<file path="src/rtl/pc_sequencer.sv">
// Program-counter sequencer: jump / relative branch / call / return with a
// hardware return-address stack, stall hold and sticky stack error flags.
module pc_sequencer #(
  parameter int ADDR_W      = 19,
  parameter int OFF_W       = 15,
  parameter int STACK_DEPTH = 8,
  parameter logic [ADDR_W-1:0] RESET_PC = '0,
  localparam int CNT_W      = $clog2(STACK_DEPTH+1),
  localparam int IDX_W      = (STACK_DEPTH > 1) ? $clog2(STACK_DEPTH) : 1
) (
  input  logic              clk,
  input  logic              reset,
  input  logic              stall,
  input  logic              jump,
  input  logic              branch,
  input  logic              zero,
  input  logic              call,
  input  logic              ret,
  input  logic [ADDR_W-1:0] target,
  input  logic [OFF_W-1:0]  offset,
  output logic [ADDR_W-1:0] pc,
  output logic [CNT_W-1:0]  ras_count,
  output logic              ras_full,
  output logic              ras_empty,
  output logic              overflow,
  output logic              underflow
);

  logic [ADDR_W-1:0] r_pc;
  logic [CNT_W-1:0]  r_count;
  logic              r_ovf, r_unf;
  logic [STACK_DEPTH-1:0][ADDR_W-1:0] r_ras;

  logic [ADDR_W-1:0] w_pc_inc, w_off_sext, w_pc_nxt;
  logic [CNT_W-1:0]  w_cnt_m1, w_cnt_nxt;
  logic [IDX_W-1:0]  w_push_idx, w_top_idx;
  logic              w_full, w_empty, w_push, w_set_ovf, w_set_unf;

  assign w_pc_inc   = r_pc + ADDR_W'(1);
  assign w_off_sext = {{(ADDR_W-OFF_W){offset[OFF_W-1]}}, offset};
  assign w_full     = (r_count == CNT_W'(STACK_DEPTH));
  assign w_empty    = (r_count == '0);
  assign w_cnt_m1   = r_count - CNT_W'(1);
  // Push slot is the current count; only used when not full, so it fits IDX_W.
  assign w_push_idx = IDX_W'(r_count);
  assign w_top_idx  = IDX_W'(w_cnt_m1);

  always_comb begin
    w_pc_nxt  = w_pc_inc;
    w_cnt_nxt = r_count;
    w_push    = 1'b0;
    w_set_ovf = 1'b0;
    w_set_unf = 1'b0;
    if (jump) begin
      w_pc_nxt = target;
    end else if (branch && zero) begin
      w_pc_nxt = r_pc + w_off_sext;
    end else if (call) begin
      w_pc_nxt = target;
      if (w_full) begin
        w_set_ovf = 1'b1;
      end else begin
        w_push    = 1'b1;
        w_cnt_nxt = r_count + CNT_W'(1);
      end
    end else if (ret) begin
      if (w_empty) begin
        w_set_unf = 1'b1;
      end else begin
        w_pc_nxt  = r_ras[w_top_idx];
        w_cnt_nxt = w_cnt_m1;
      end
    end
  end

  always_ff @(posedge clk or posedge reset) begin
    if (reset) begin
      r_pc    <= RESET_PC;
      r_count <= '0;
      r_ovf   <= 1'b0;
      r_unf   <= 1'b0;
    end else if (!stall) begin
      r_pc    <= w_pc_nxt;
      r_count <= w_cnt_nxt;
      r_ovf   <= r_ovf | w_set_ovf;
      r_unf   <= r_unf | w_set_unf;
    end
  end

  // Stack storage needs no reset; its contents are only read below r_count.
  always_ff @(posedge clk) begin
    if (!reset && !stall && w_push) r_ras[w_push_idx] <= w_pc_inc;
  end

  assign pc        = r_pc;
  assign ras_count = r_count;
  assign ras_full  = w_full;
  assign ras_empty = w_empty;
  assign overflow  = r_ovf;
  assign underflow = r_unf;

endmodule

</file>
<file path="config.mk">
export PLATFORM = asap7
export DESIGN_NAME = pc_sequencer
export DESIGN_NICKNAME = d
export VERILOG_FILES = /design/src/rtl/pc_sequencer.sv
export SDC_FILE = /design/constraint.sdc
export NUM_CORES = 1
export LEC_CHECK = 0
export BUFFER_PORTS_ARGS = -buffer_cell BUFx2_ASAP7_75t_R
export CAP_MARGIN = 20
export CORE_MARGIN = 1
export CORE_UTILIZATION = 50
export CORNER = TC
export DETAILED_ROUTE_END_ITERATION = 16
export GPL_ROUTABILITY_DRIVEN = 0
export PLACE_DENSITY = 0.72
export SYNTH_ARGS = -nofsm -noshare
export SYNTH_HDL_FRONTEND = slang
export SYNTH_SLANG_ARGS = --single-unit
</file>
<file path="constraint.sdc">
# times in ps, capacitances in fF
create_clock -name clk -period 360 [get_ports clk]
set_input_delay 90 -clock clk [delete_from_list [all_inputs] [get_ports clk]]
set_output_delay 90 -clock clk [all_outputs]
set_load 10 [all_outputs]
</file>
==> impl_metrics.toml, run 1 <==
[synthesis]
ys.flop_type = "DFFHQNx1"
yosysSeqAreaShare = 0.374
ys_seq_elements = 177
syn_inst = 1124
avgSynthCellArea_sq_um = 0.128
synthArstFlopShare = 0.141
synth_cell_types = 40
yosys_warnings = 1
synth_area_sq_um = 144

[final_layout]
layout.nets = 1359
layout-drive-gt1-share = 0.404
final_core_util = 0.606
num_antenna_cells = 0
final_area_sq_um = 171
final_cell_mix = "AO21x1 (218), DFFHQNx1 (152), NOR2x1 (121)"
fillCellCount = 1462
layout_commonest_cell = "AO21x1"
area_delta_synth_final_pct = 19.0

[clock_network]
cts_tree = "built"
cts_root_buf = "BUFx4"
htreeDepth = 4
cts_buffer_depth = 2
postCtsHoldBufs = 0
cts_buffers = 17
cts_sinks = 177
clk_latency_ps = 87
clk_pin_slew_ps = 17

[setup_path]
crit_required_ps = 427
cp-start-kind = "flip-flop"
cpPeakStageDelay_ps = 70
worstSetupPathType = "flip-flop to flip-flop"
critPathSlowestCell = "DFFASRHQNx1"
crit_arrival_ps = 441
crit_path_cell_trace = "INVx3 -> AND2x4 -> FAx1 -> INVx1 -> MAJx2 -> MAJx2 -> AOI21x1 -> OA21x2 -> BUFx6f -> XOR2x2 -> AO21x1 -> AO222x2 -> INVx1"
crit_path_end_kind = "flip-flop"
path_max_fanout = 3

[power_and_ir_drop]
p_switching_mw = 1.15
power.density_nw_per_um2 = 19400
p_clk_frac = 0.152
p_sw_frac = 0.344
internal_power_mw = 2.18
pwr-share-comb = 0.509
peakVddDrop_mv = 5.93
leakage_nw = 150
pwr-share-seq = 0.339

[floorplan]
rows = 62
design.core.area_sq_um = 283
initial_core_util = 0.509
die_y_um = 19.0
io_pins = 69
die_w_um = 19.0
die_area_sq_um = 360

[timing]
worst_pin_slew_ps = 119
worst_clock_skew_ps = 6.37
period_needed_ps = 374
hold_viol_final = 0
maxSlewHeadroom = 0.627
hold_ws_ps = 9.39
finalWorstSetupSlack_ps = -14.1
fin_tns_setup_ps = -84.1
finalSetupViolations = 10
slew_viol_final = 0
rsz0062_at_grt = "true"
timing.fmax_mhz = 2670
period_share = 1.04

[run_status]
violations = "setup timing"
status = "complete, but fails checks"

[drt]
drtPass1Iterations = 4
ant_nets = 0
viasPerCell = 7.73
remaining_drc_errors = 0
vias = 11200
post_drt_wl_per_cell_um = 2.38
wl_um = 3460
drtIter0Drc = 311

[global_routing]
grt_pass1_wl_um = 5290
grt-ovfl-total = 0
grt_start_max_net_pins = 35
first_global_vias = 9822
grt_usage = 0.115

[place]
pre_cts_ws_ps = -48.9
placed_cell_area_sq_um = 162
hpwlAfterDp_um = 2500
portBuffers = 68

[min_path]
hold_class = "input pin to async pin"

[run]
maxCapViolCount = 0
==> synthesized netlist by cell type, types with 19 or more instances <==
| master | number | area [sq um] |
|---|---|---|
| AND2x2 | 79 | 6.91 |
| INVx1 | 75 | 3.28 |
| NAND2x1 | 57 | 4.99 |
| OA211x2 | 54 | 6.30 |
| DFFHQNx1 | 152 | 44.3 |
| BUFx2 | 72 | 5.25 |
| AO21x1 | 222 | 19.4 |
| OR3x1 | 31 | 2.71 |
| OA21x2 | 27 | 2.76 |
| XNOR2x2 | 40 | 6.42 |
| DFFASRHQNx1 | 25 | 9.48 |
| NOR2x1 | 123 | 10.8 |
| AND3x1 | 22 | 1.92 |
| OA222x2 | 19 | 3.32 |
==> worst max-delay path, delay by kind of cell, from the launching register on <==
kind	cells	cell delay, ps
AND/OR/NAND/NOR	1	20
adder cells (fa/ha/maj)	3	85
flip-flops	1	70
XOR/XNOR	1	25
buffers and inverters	4	55
AO/OA/AOI/OAI	4	98
==> area by class of cell <==
type,count,area [sq um],area share
repair buffers,224,21.5,0.126
clock buffers,25,4.86,0.0283
flip-flops and latches,177,53.8,0.314
multi-input cells,795,82.4,0.481
inverters,76,3.59,0.0209
clock inverters,6,0.496,0.00289
well taps,124,3.62,0.0211
tie cells,25,1.09,0.00638
==> routing by layer <==
metal	global-route usage	routed length, um	vias up
M4	0.0271	438	48
M5	0.0193	48	2
M1	-	-	4266
M2	0.294	1350	6120
M7	0	0	-
M6	0	0	2
M3	0.222	1620	784
==> power by group through the flow <==
stage | clock network, mW | logic, mW | registers [mW]
after global routing | 0.525 | 1.75 | 1.14
after detailed placement | 0 | 1.57 | 1.15
after global placement | 0 | 1.57 | 1.14
final | 0.505 | 1.69 | 1.13
after CTS | 0.508 | 1.60 | 1.13
after floorplan | 0 | 1.24 | 1.13
==> what timing repair did <==
item                       CTS  global route
setup endpoints to repair   19            22
resized for setup           13            37
cloned                       0             2
setup buffers                8            12
pin swaps                   10            20
==> logic make-up (layout without fill, tap and decap cells) <==
| kind of cell | count (synthesis) | after routing | synth area share |
|---|---|---|---|
| compound gates | 389 | 389 | 0.286 |
| xor+xnor | 50 | 50 | 0.0558 |
| fa+ha+maj | 9 | 9 | 0.00871 |
| buf+inv | 151 | 331 | 0.0619 |
| flops | 177 | 177 | 0.374 |
| other cells | 1 | 25 | 0.000304 |
| simple gates | 347 | 347 | 0.214 |
==> stage by stage <==
| stage | std cells | power, mW |
|---|---|---|
| after CTS | 1440 | 3.23 |
| after global routing | 1452 | 3.42 |
| after global placement | 1401 | 2.71 |
| final | 1452 | 3.33 |
| after detailed placement | 1401 | 2.72 |
| after floorplan | 1148 | 2.37 |
==> final timing paths <==
kind                       depth (start not counted)           startpoint  slack (ps)                        to
hold / removal                                     2                reset           9  ras_count[3]$_DFFE_PP0P_
max in group asynchronous                          3                reset         270        pc[15]$_DFFE_PP0N_
min in group clk                                   2           target[10]          27        pc[10]$_DFFE_PP0N_
setup reg to reg                                  13    pc[0]$_DFFE_PP0N_         -14        pc[12]$_DFFE_PP0N_
setup / recovery                                  13    pc[0]$_DFFE_PP0N_         -14        pc[12]$_DFFE_PP0N_
hold reg to reg                                    2  r_ras[52]$_DFFE_PP_          65       r_ras[52]$_DFFE_PP_
==> sequential cells by signal (all words and copies together) (netlist names) <==
name	flops
ras_count	4
r_ras	152
overflow	1
pc	19
underflow	1
Power figures use the tool's default switching activity.
==> inputs of run 2 (changes only) <==
--- a/config.mk
+++ b/config.mk
@@ -5,6 +5,7 @@
 export SDC_FILE = /design/constraint.sdc
 export NUM_CORES = 1
 export LEC_CHECK = 0
+export ABC_AREA = 1
 export BUFFER_PORTS_ARGS = -buffer_cell BUFx2_ASAP7_75t_R
 export CAP_MARGIN = 20
 export CORE_MARGIN = 1
==> run 2 against run 1 <==
The run now ends clean; largest cell class unchanged; clock skew barely moved; critical path depth is 8 lower; critical path type is now flip-flop to primary output; maximum frequency is 4.7% higher; worst hold slack better by 11 ps; sequential share of layout area shrank 0.49 points; cell area up 1.6%.
==> impl_metrics.toml, run 2 <==
[synthesis]
yosys.area.top_type = "DFFHQNx1"
synth_area_sq_um = 157
ys_seq_elements = 177
synth_common_cells = "NOR2x1 (214), DFFHQNx1 (152), AO21x1 (140)"
synth_cell_types = 45
synthArstFlopShare = 0.141
yosysSeqAreaShare = 0.343
synth.most_common_cell = "NOR2x1"
syn_inst = 1238
synth_top_area_share = 0.282
avgSynthCellArea_sq_um = 0.127
synth_area_leaders = "DFFHQNx1 (28%), NOR2x1 (12%), AO21x1 (7.8%), DFFASRHQNx1 (6.0%), OAI21x1 (5.8%)"
yosys_warnings = 1
ys.flop_type = "DFFHQNx1"

[final_layout]
fillCellCount = 1644
multi_input_comb_area_sq_um = 89.6
layout-drive-gt1-share = 0.294
seqCellArea_sq_um = 53.8
final_area_sq_um = 174
layout_commonest_cell = "NOR2x1"
final_cell_mix = "NOR2x1 (213), DFFHQNx1 (152), AO21x1 (140)"
num_antenna_cells = 0
area_delta_synth_final_pct = 10.9
largest_reg_flops = 152
regMostFlops = "r_ras"
layout.nets = 1395
final_core_util = 0.562

[floorplan]
die_w_um = 19.7
rows = 65
die_area_sq_um = 389
die_y_um = 19.7
design.core.area_sq_um = 310
initial_core_util = 0.507
io_pins = 69

[timing]
finalSetupViolations = 0
worst_clock_skew_ps = 6.38
fin_tns_setup_ps = 0
slew_viol_final = 0
timing.fmax_mhz = 2800
period_share = 0.993
rsz0062_at_grt = "true"
period_needed_ps = 357
hold_ws_ps = 20.4
hold_viol_final = 0
worst_pin_slew_ps = 96.3
maxSlewHeadroom = 0.699

[drt]
wl_um = 3490
remaining_drc_errors = 0
drtPass1Iterations = 4
viasPerCell = 7.46
post_drt_wl_per_cell_um = 2.34
ant_nets = 0
vias = 11100
drtIter0Drc = 219

[global_routing]
grt_start_max_net_pins = 39
first_global_vias = 9973
grt-ovfl-total = 0
grt_usage = 0.110
grt_pass1_wl_um = 5400

[setup_path]
crit_path_end_kind = "primary output"
critPathSlowestCell = "DFFASRHQNx1"
crit_arrival_ps = 267
crit_path_cell_trace = "BUFx3 -> NAND2x2 -> NOR2x2 -> AND2x2 -> BUFx6f"
cpPeakStageDelay_ps = 65
cp-start-kind = "flip-flop"
crit_family = "flip-flops"
cp.buffers_inverters = 2
path_max_fanout = 3
crit_required_ps = 270
worstSetupPathType = "flip-flop to primary output"

[power_and_ir_drop]
power.density_nw_per_um2 = 20000
peakVddDrop_mv = 8.19
leakage_nw = 142
totalPowerFinal_mw = 3.48

[clock_network]
cts_buffers = 17
clk_pin_slew_ps = 17
cts_root_buf = "BUFx4"
cts_tree = "built"
cts_sinks = 177
htreeDepth = 4
postCtsHoldBufs = 0
clk_latency_ps = 88
cts_buffer_depth = 2

[place]
placed_cell_area_sq_um = 166
portBuffers = 68
hpwlAfterDp_um = 2530

[run]
maxCapViolCount = 0

[min_path]
hold_class = "input pin to async pin"

[run_status]
status = "completed"
==> run 2: repair_timing <==
item	4_1_cts	5_1_grt
gates resized for setup	16	14
gates cloned	2	0
pin swaps	3	1
setup endpoints to repair	4	11
setup buffers	8	3
==> run 2: per-layer routing <==
layer  global-route usage  vias up  wire length (um)
M4                 0.0206       57               382
M3                  0.223      658              1670
M7                      0        -                 1
M1                      -     4306                 -
M6                      0        2                 0
M2                  0.272     6120              1370
M5                 0.0203        2                58
==> run 2: area by class of cell <==
| type | instances | share of cell area |
|---|---|---|
| sequential | 177 | 0.309 |
| tie | 25 | 0.00628 |
| timing repair buffer | 145 | 0.0806 |
| clock buffer | 27 | 0.0318 |
| inverter | 124 | 0.0341 |
| tap | 130 | 0.0218 |
| multi-input combinational | 862 | 0.515 |
| clock inverter | 4 | 0.00184 |
==> run 2: worst paths after layout <==
check / from / endpoint / slack (ps) / cells after the start
min in group clk: target[15] / pc[15]$_DFFE_PP0N_ / 28 / 3
worst min-delay path: reset / ras_count[2]$_DFFE_PP0P_ / 20 / 2
worst min register to register: r_ras[64]$_DFFE_PP_ / r_ras[64]$_DFFE_PP_ / 66 / 2
max in group asynchronous: reset / pc[10]$_DFFE_PP0N_ / 259 / 3
worst max-delay path: ras_count[0]$_DFFE_PP0P_ / ras_full / 3 / 5
worst max register to register: ras_count[0]$_DFFE_PP0P_ / pc[9]$_DFFE_PP0N_ / 9 / 13
==> run 2: stage by stage <==
step                      instances  worst slack (ps)
after floorplan                1262              2.96
after CTS                      1491             0.962
after detailed placement       1450             -7.13
after global placement         1450             -4.74
after global routing           1494             -6.95
final                          1494              2.65
==> run 2: worst reg2reg max path: stages, from the launching register on <==
cell	delay, ps
DFFASRHQNx1	65
BUFx3	28
NAND2x2	14
NOR2x2	17
NAND2x2	19
BUFx3	24
NAND2x2	19
NAND2x2	26
INVx4	24
AO21x1	28
AO21x1	27
AO21x1	27
AOI21x1	13
OAI21x1	11
==> run 2: where the power goes <==
| group | internal [mW] | switching (mW) | total (mW) |
|---|---|---|---|
| Clock | 0.321 | 0.216 | 0.536 |
| Sequential | 1.03 | 0.190 | 1.22 |
| Combinational | 0.805 | 0.917 | 1.72 |
| Total | 2.16 | 1.32 | 3.48 |
==> run 2: cell families (layout without fill, tap and decap cells) <==
| family | after synthesis | in the layout | synth area share |
|---|---|---|---|
| simple gates | 377 | 377 | 0.221 |
| fa+ha+maj | 3 | 3 | 0.00297 |
| buf+inv | 198 | 300 | 0.0869 |
| compound gates | 445 | 445 | 0.308 |
| flops | 177 | 177 | 0.343 |
| other cells | 1 | 25 | 0.000279 |
| xor+xnor | 37 | 37 | 0.0378 |
==> inputs of run 3 (changes only) <==
--- a/config.mk
+++ b/config.mk
@@ -8,12 +8,15 @@
 export ABC_AREA = 1
 export BUFFER_PORTS_ARGS = -buffer_cell BUFx2_ASAP7_75t_R
 export CAP_MARGIN = 20
+export CELL_PAD_IN_SITES_DETAIL_PLACEMENT = 1
+export CELL_PAD_IN_SITES_GLOBAL_PLACEMENT = 2
 export CORE_MARGIN = 1
-export CORE_UTILIZATION = 50
+export CORE_UTILIZATION = 37
 export CORNER = TC
 export DETAILED_ROUTE_END_ITERATION = 16
 export GPL_ROUTABILITY_DRIVEN = 0
-export PLACE_DENSITY = 0.72
+export HOLD_SLACK_MARGIN = 5.0
+export PLACE_DENSITY_LB_ADDON = 0.1
 export SYNTH_ARGS = -nofsm -noshare
 export SYNTH_HDL_FRONTEND = slang
 export SYNTH_SLANG_ARGS = --single-unit
==> run 3 against run 2 <==
Combinational power grew 3%; largest cell class unchanged; critical path type is now flip-flop to flip-flop; clock-buffer cell count shrank 2; global-route usage shrank 1.3 points; non-clock buffer count grew 27; maximum frequency grew 1.4%; worst setup slack gained 4.9 ps; sequential share of layout area shrank 0.54 points; critical endpoint is now pc[12]$_DFFE_PP0N_; routed wire length grew 17%; cell area grew 1.8%.
==> impl_metrics.toml, run 3 (synthesis gave the netlist of run 2 again) <==
[run_status]
status = "completed"

[timing]
period_needed_ps = 352
worst_pin_slew_ps = 94.6
slew_viol_final = 0
rsz0062_at_grt = "true"
maxSlewHeadroom = 0.704
worst_clock_skew_ps = 6.77
hold_viol_final = 0
fin_tns_setup_ps = 0
finalSetupViolations = 0
period_share = 0.979
timing.fmax_mhz = 2840

[drt]
drtIter0Drc = 186
viasPerCell = 7.24
drtPass1Iterations = 4
ant_nets = 0
vias = 11200
post_drt_wl_per_cell_um = 2.65
wl_um = 4080
remaining_drc_errors = 0

[setup_path]
crit_arrival_ps = 420
reg2regPathDepth = 12
cp-start-kind = "flip-flop"
crit_required_ps = 427
r2r-start = "ras_count[1]$_DFFE_PP0P_"
reg2reg_slack_ps = 8
r2r-end = "pc[12]$_DFFE_PP0N_"
path_max_fanout = 9
worstSetupPathType = "flip-flop to flip-flop"
crit_path_end_kind = "flip-flop"
startpoint = "ras_count[1]$_DFFE_PP0P_"

[clock_network]
cts_buffer_depth = 2
postCtsHoldBufs = 0
cts_tree = "built"
cts_sinks = 177
cts_buffers = 17
clk_latency_ps = 88
clk_pin_slew_ps = 19
cts_root_buf = "BUFx4"
htreeDepth = 4

[min_path]
hold_class = "input pin to async pin"

[final_layout]
area_delta_synth_final_pct = 12.9
final_cell_mix = "NOR2x1 (214), DFFHQNx1 (152), AO21x1 (140)"
fillCellCount = 2667
final_area_sq_um = 177
fin_cells = 1542
layout.nets = 1422
largest_reg_flops = 152
num_antenna_cells = 0
regMostFlops = "r_ras"
layout-drive-gt1-share = 0.310
final_core_util = 0.426
layout_commonest_cell = "NOR2x1"

[power_and_ir_drop]
leakage_nw = 145
totalPowerFinal_mw = 3.57
power.density_nw_per_um2 = 20200
peakVddDrop_mv = 4.90

[global_routing]
top_usage_layer = "M2"
use_m2 = 0.252
grt_pass1_wl_um = 6060
grt_use_m4 = 0.0146
grt_start_max_net_pins = 25
grt-ovfl-total = 0
grt_util_m3 = 0.187
first_global_vias = 10200
grt_usage = 0.0970

[run]
maxCapViolCount = 0

[place]
hpwlAfterDp_um = 3050
portBuffers = 68
dp.cells = 1494
placed_cell_area_sq_um = 169

[floorplan]
die_area_sq_um = 511
io_pins = 69
rows = 75
initial_core_util = 0.378
die_y_um = 22.6
design.core.area_sq_um = 416
die_w_um = 22.6
## run 3: per-stage QoR
step / hold slack [ps] / setup slack (ps)
after floorplan: 63.4 / 2.96
after global placement: 65.2 / -8.22
after detailed placement: 65.1 / -9.90
after CTS: 10.2 / 0.344
after global routing: 8.36 / -4.01
final: 12.6 / 7.53
## run 3: area by class of cell
| cell class | count | area [sq um] | area share |
|---|---|---|---|
| clock inverters | 7 | 0.627 | 0.00354 |
| tie cells | 25 | 1.09 | 0.00617 |
| multi-input cells | 862 | 89.6 | 0.505 |
| well taps | 150 | 4.37 | 0.0247 |
| inverters | 124 | 5.95 | 0.0336 |
| repair buffers | 172 | 16.1 | 0.0909 |
| clock buffers | 25 | 5.67 | 0.0320 |
| flip-flops and latches | 177 | 53.8 | 0.304 |
## run 3: metal layers
layer	up-vias	routed length, um	part of all wire
M7	-	0	0
M6	0	0	0
M5	0	56	0.014
M4	47	180	0.044
M3	358	1910	0.47
M2	6397	1940	0.47
M1	4361	-	-
## run 3: worst max-delay path, cell delays in order (launching register included)
cell and delay (ps):
DFFASRHQNx1 73, NAND2x2 18, BUFx3 21, BUFx3 22
AND2x4 22, NOR2x2 22, INVx3 28, OA211x2 49
OAI21x1 17, NAND2x1 12, OAI21x1 16, AOI21x1 12
OAI21x1 15
## run 3: worst max path at each step
stage                               endpoint  cells past startpoint
after floorplan           pc[13]$_DFFE_PP0N_                      9
after global placement    pc[12]$_DFFE_PP0N_                     11
after detailed placement  pc[12]$_DFFE_PP0N_                     11
after CTS                       ras_count[1]                      4
after global routing               ras_empty                      5
final                     pc[12]$_DFFE_PP0N_                     12
## run 3: where the power goes
group          total [mW]  switching, mW  internal, mW  leakage (nW)
registers            1.22          0.190          1.03          38.2
clock network       0.577          0.234         0.343          9.39
logic                1.77          0.945         0.829          97.5
## run 3: timing repair
action                     CTS  global route
resized for setup           13            13
gates cloned                 0             1
setup buffers                8             7
setup endpoints to repair    5            10
pin swaps                    3             3
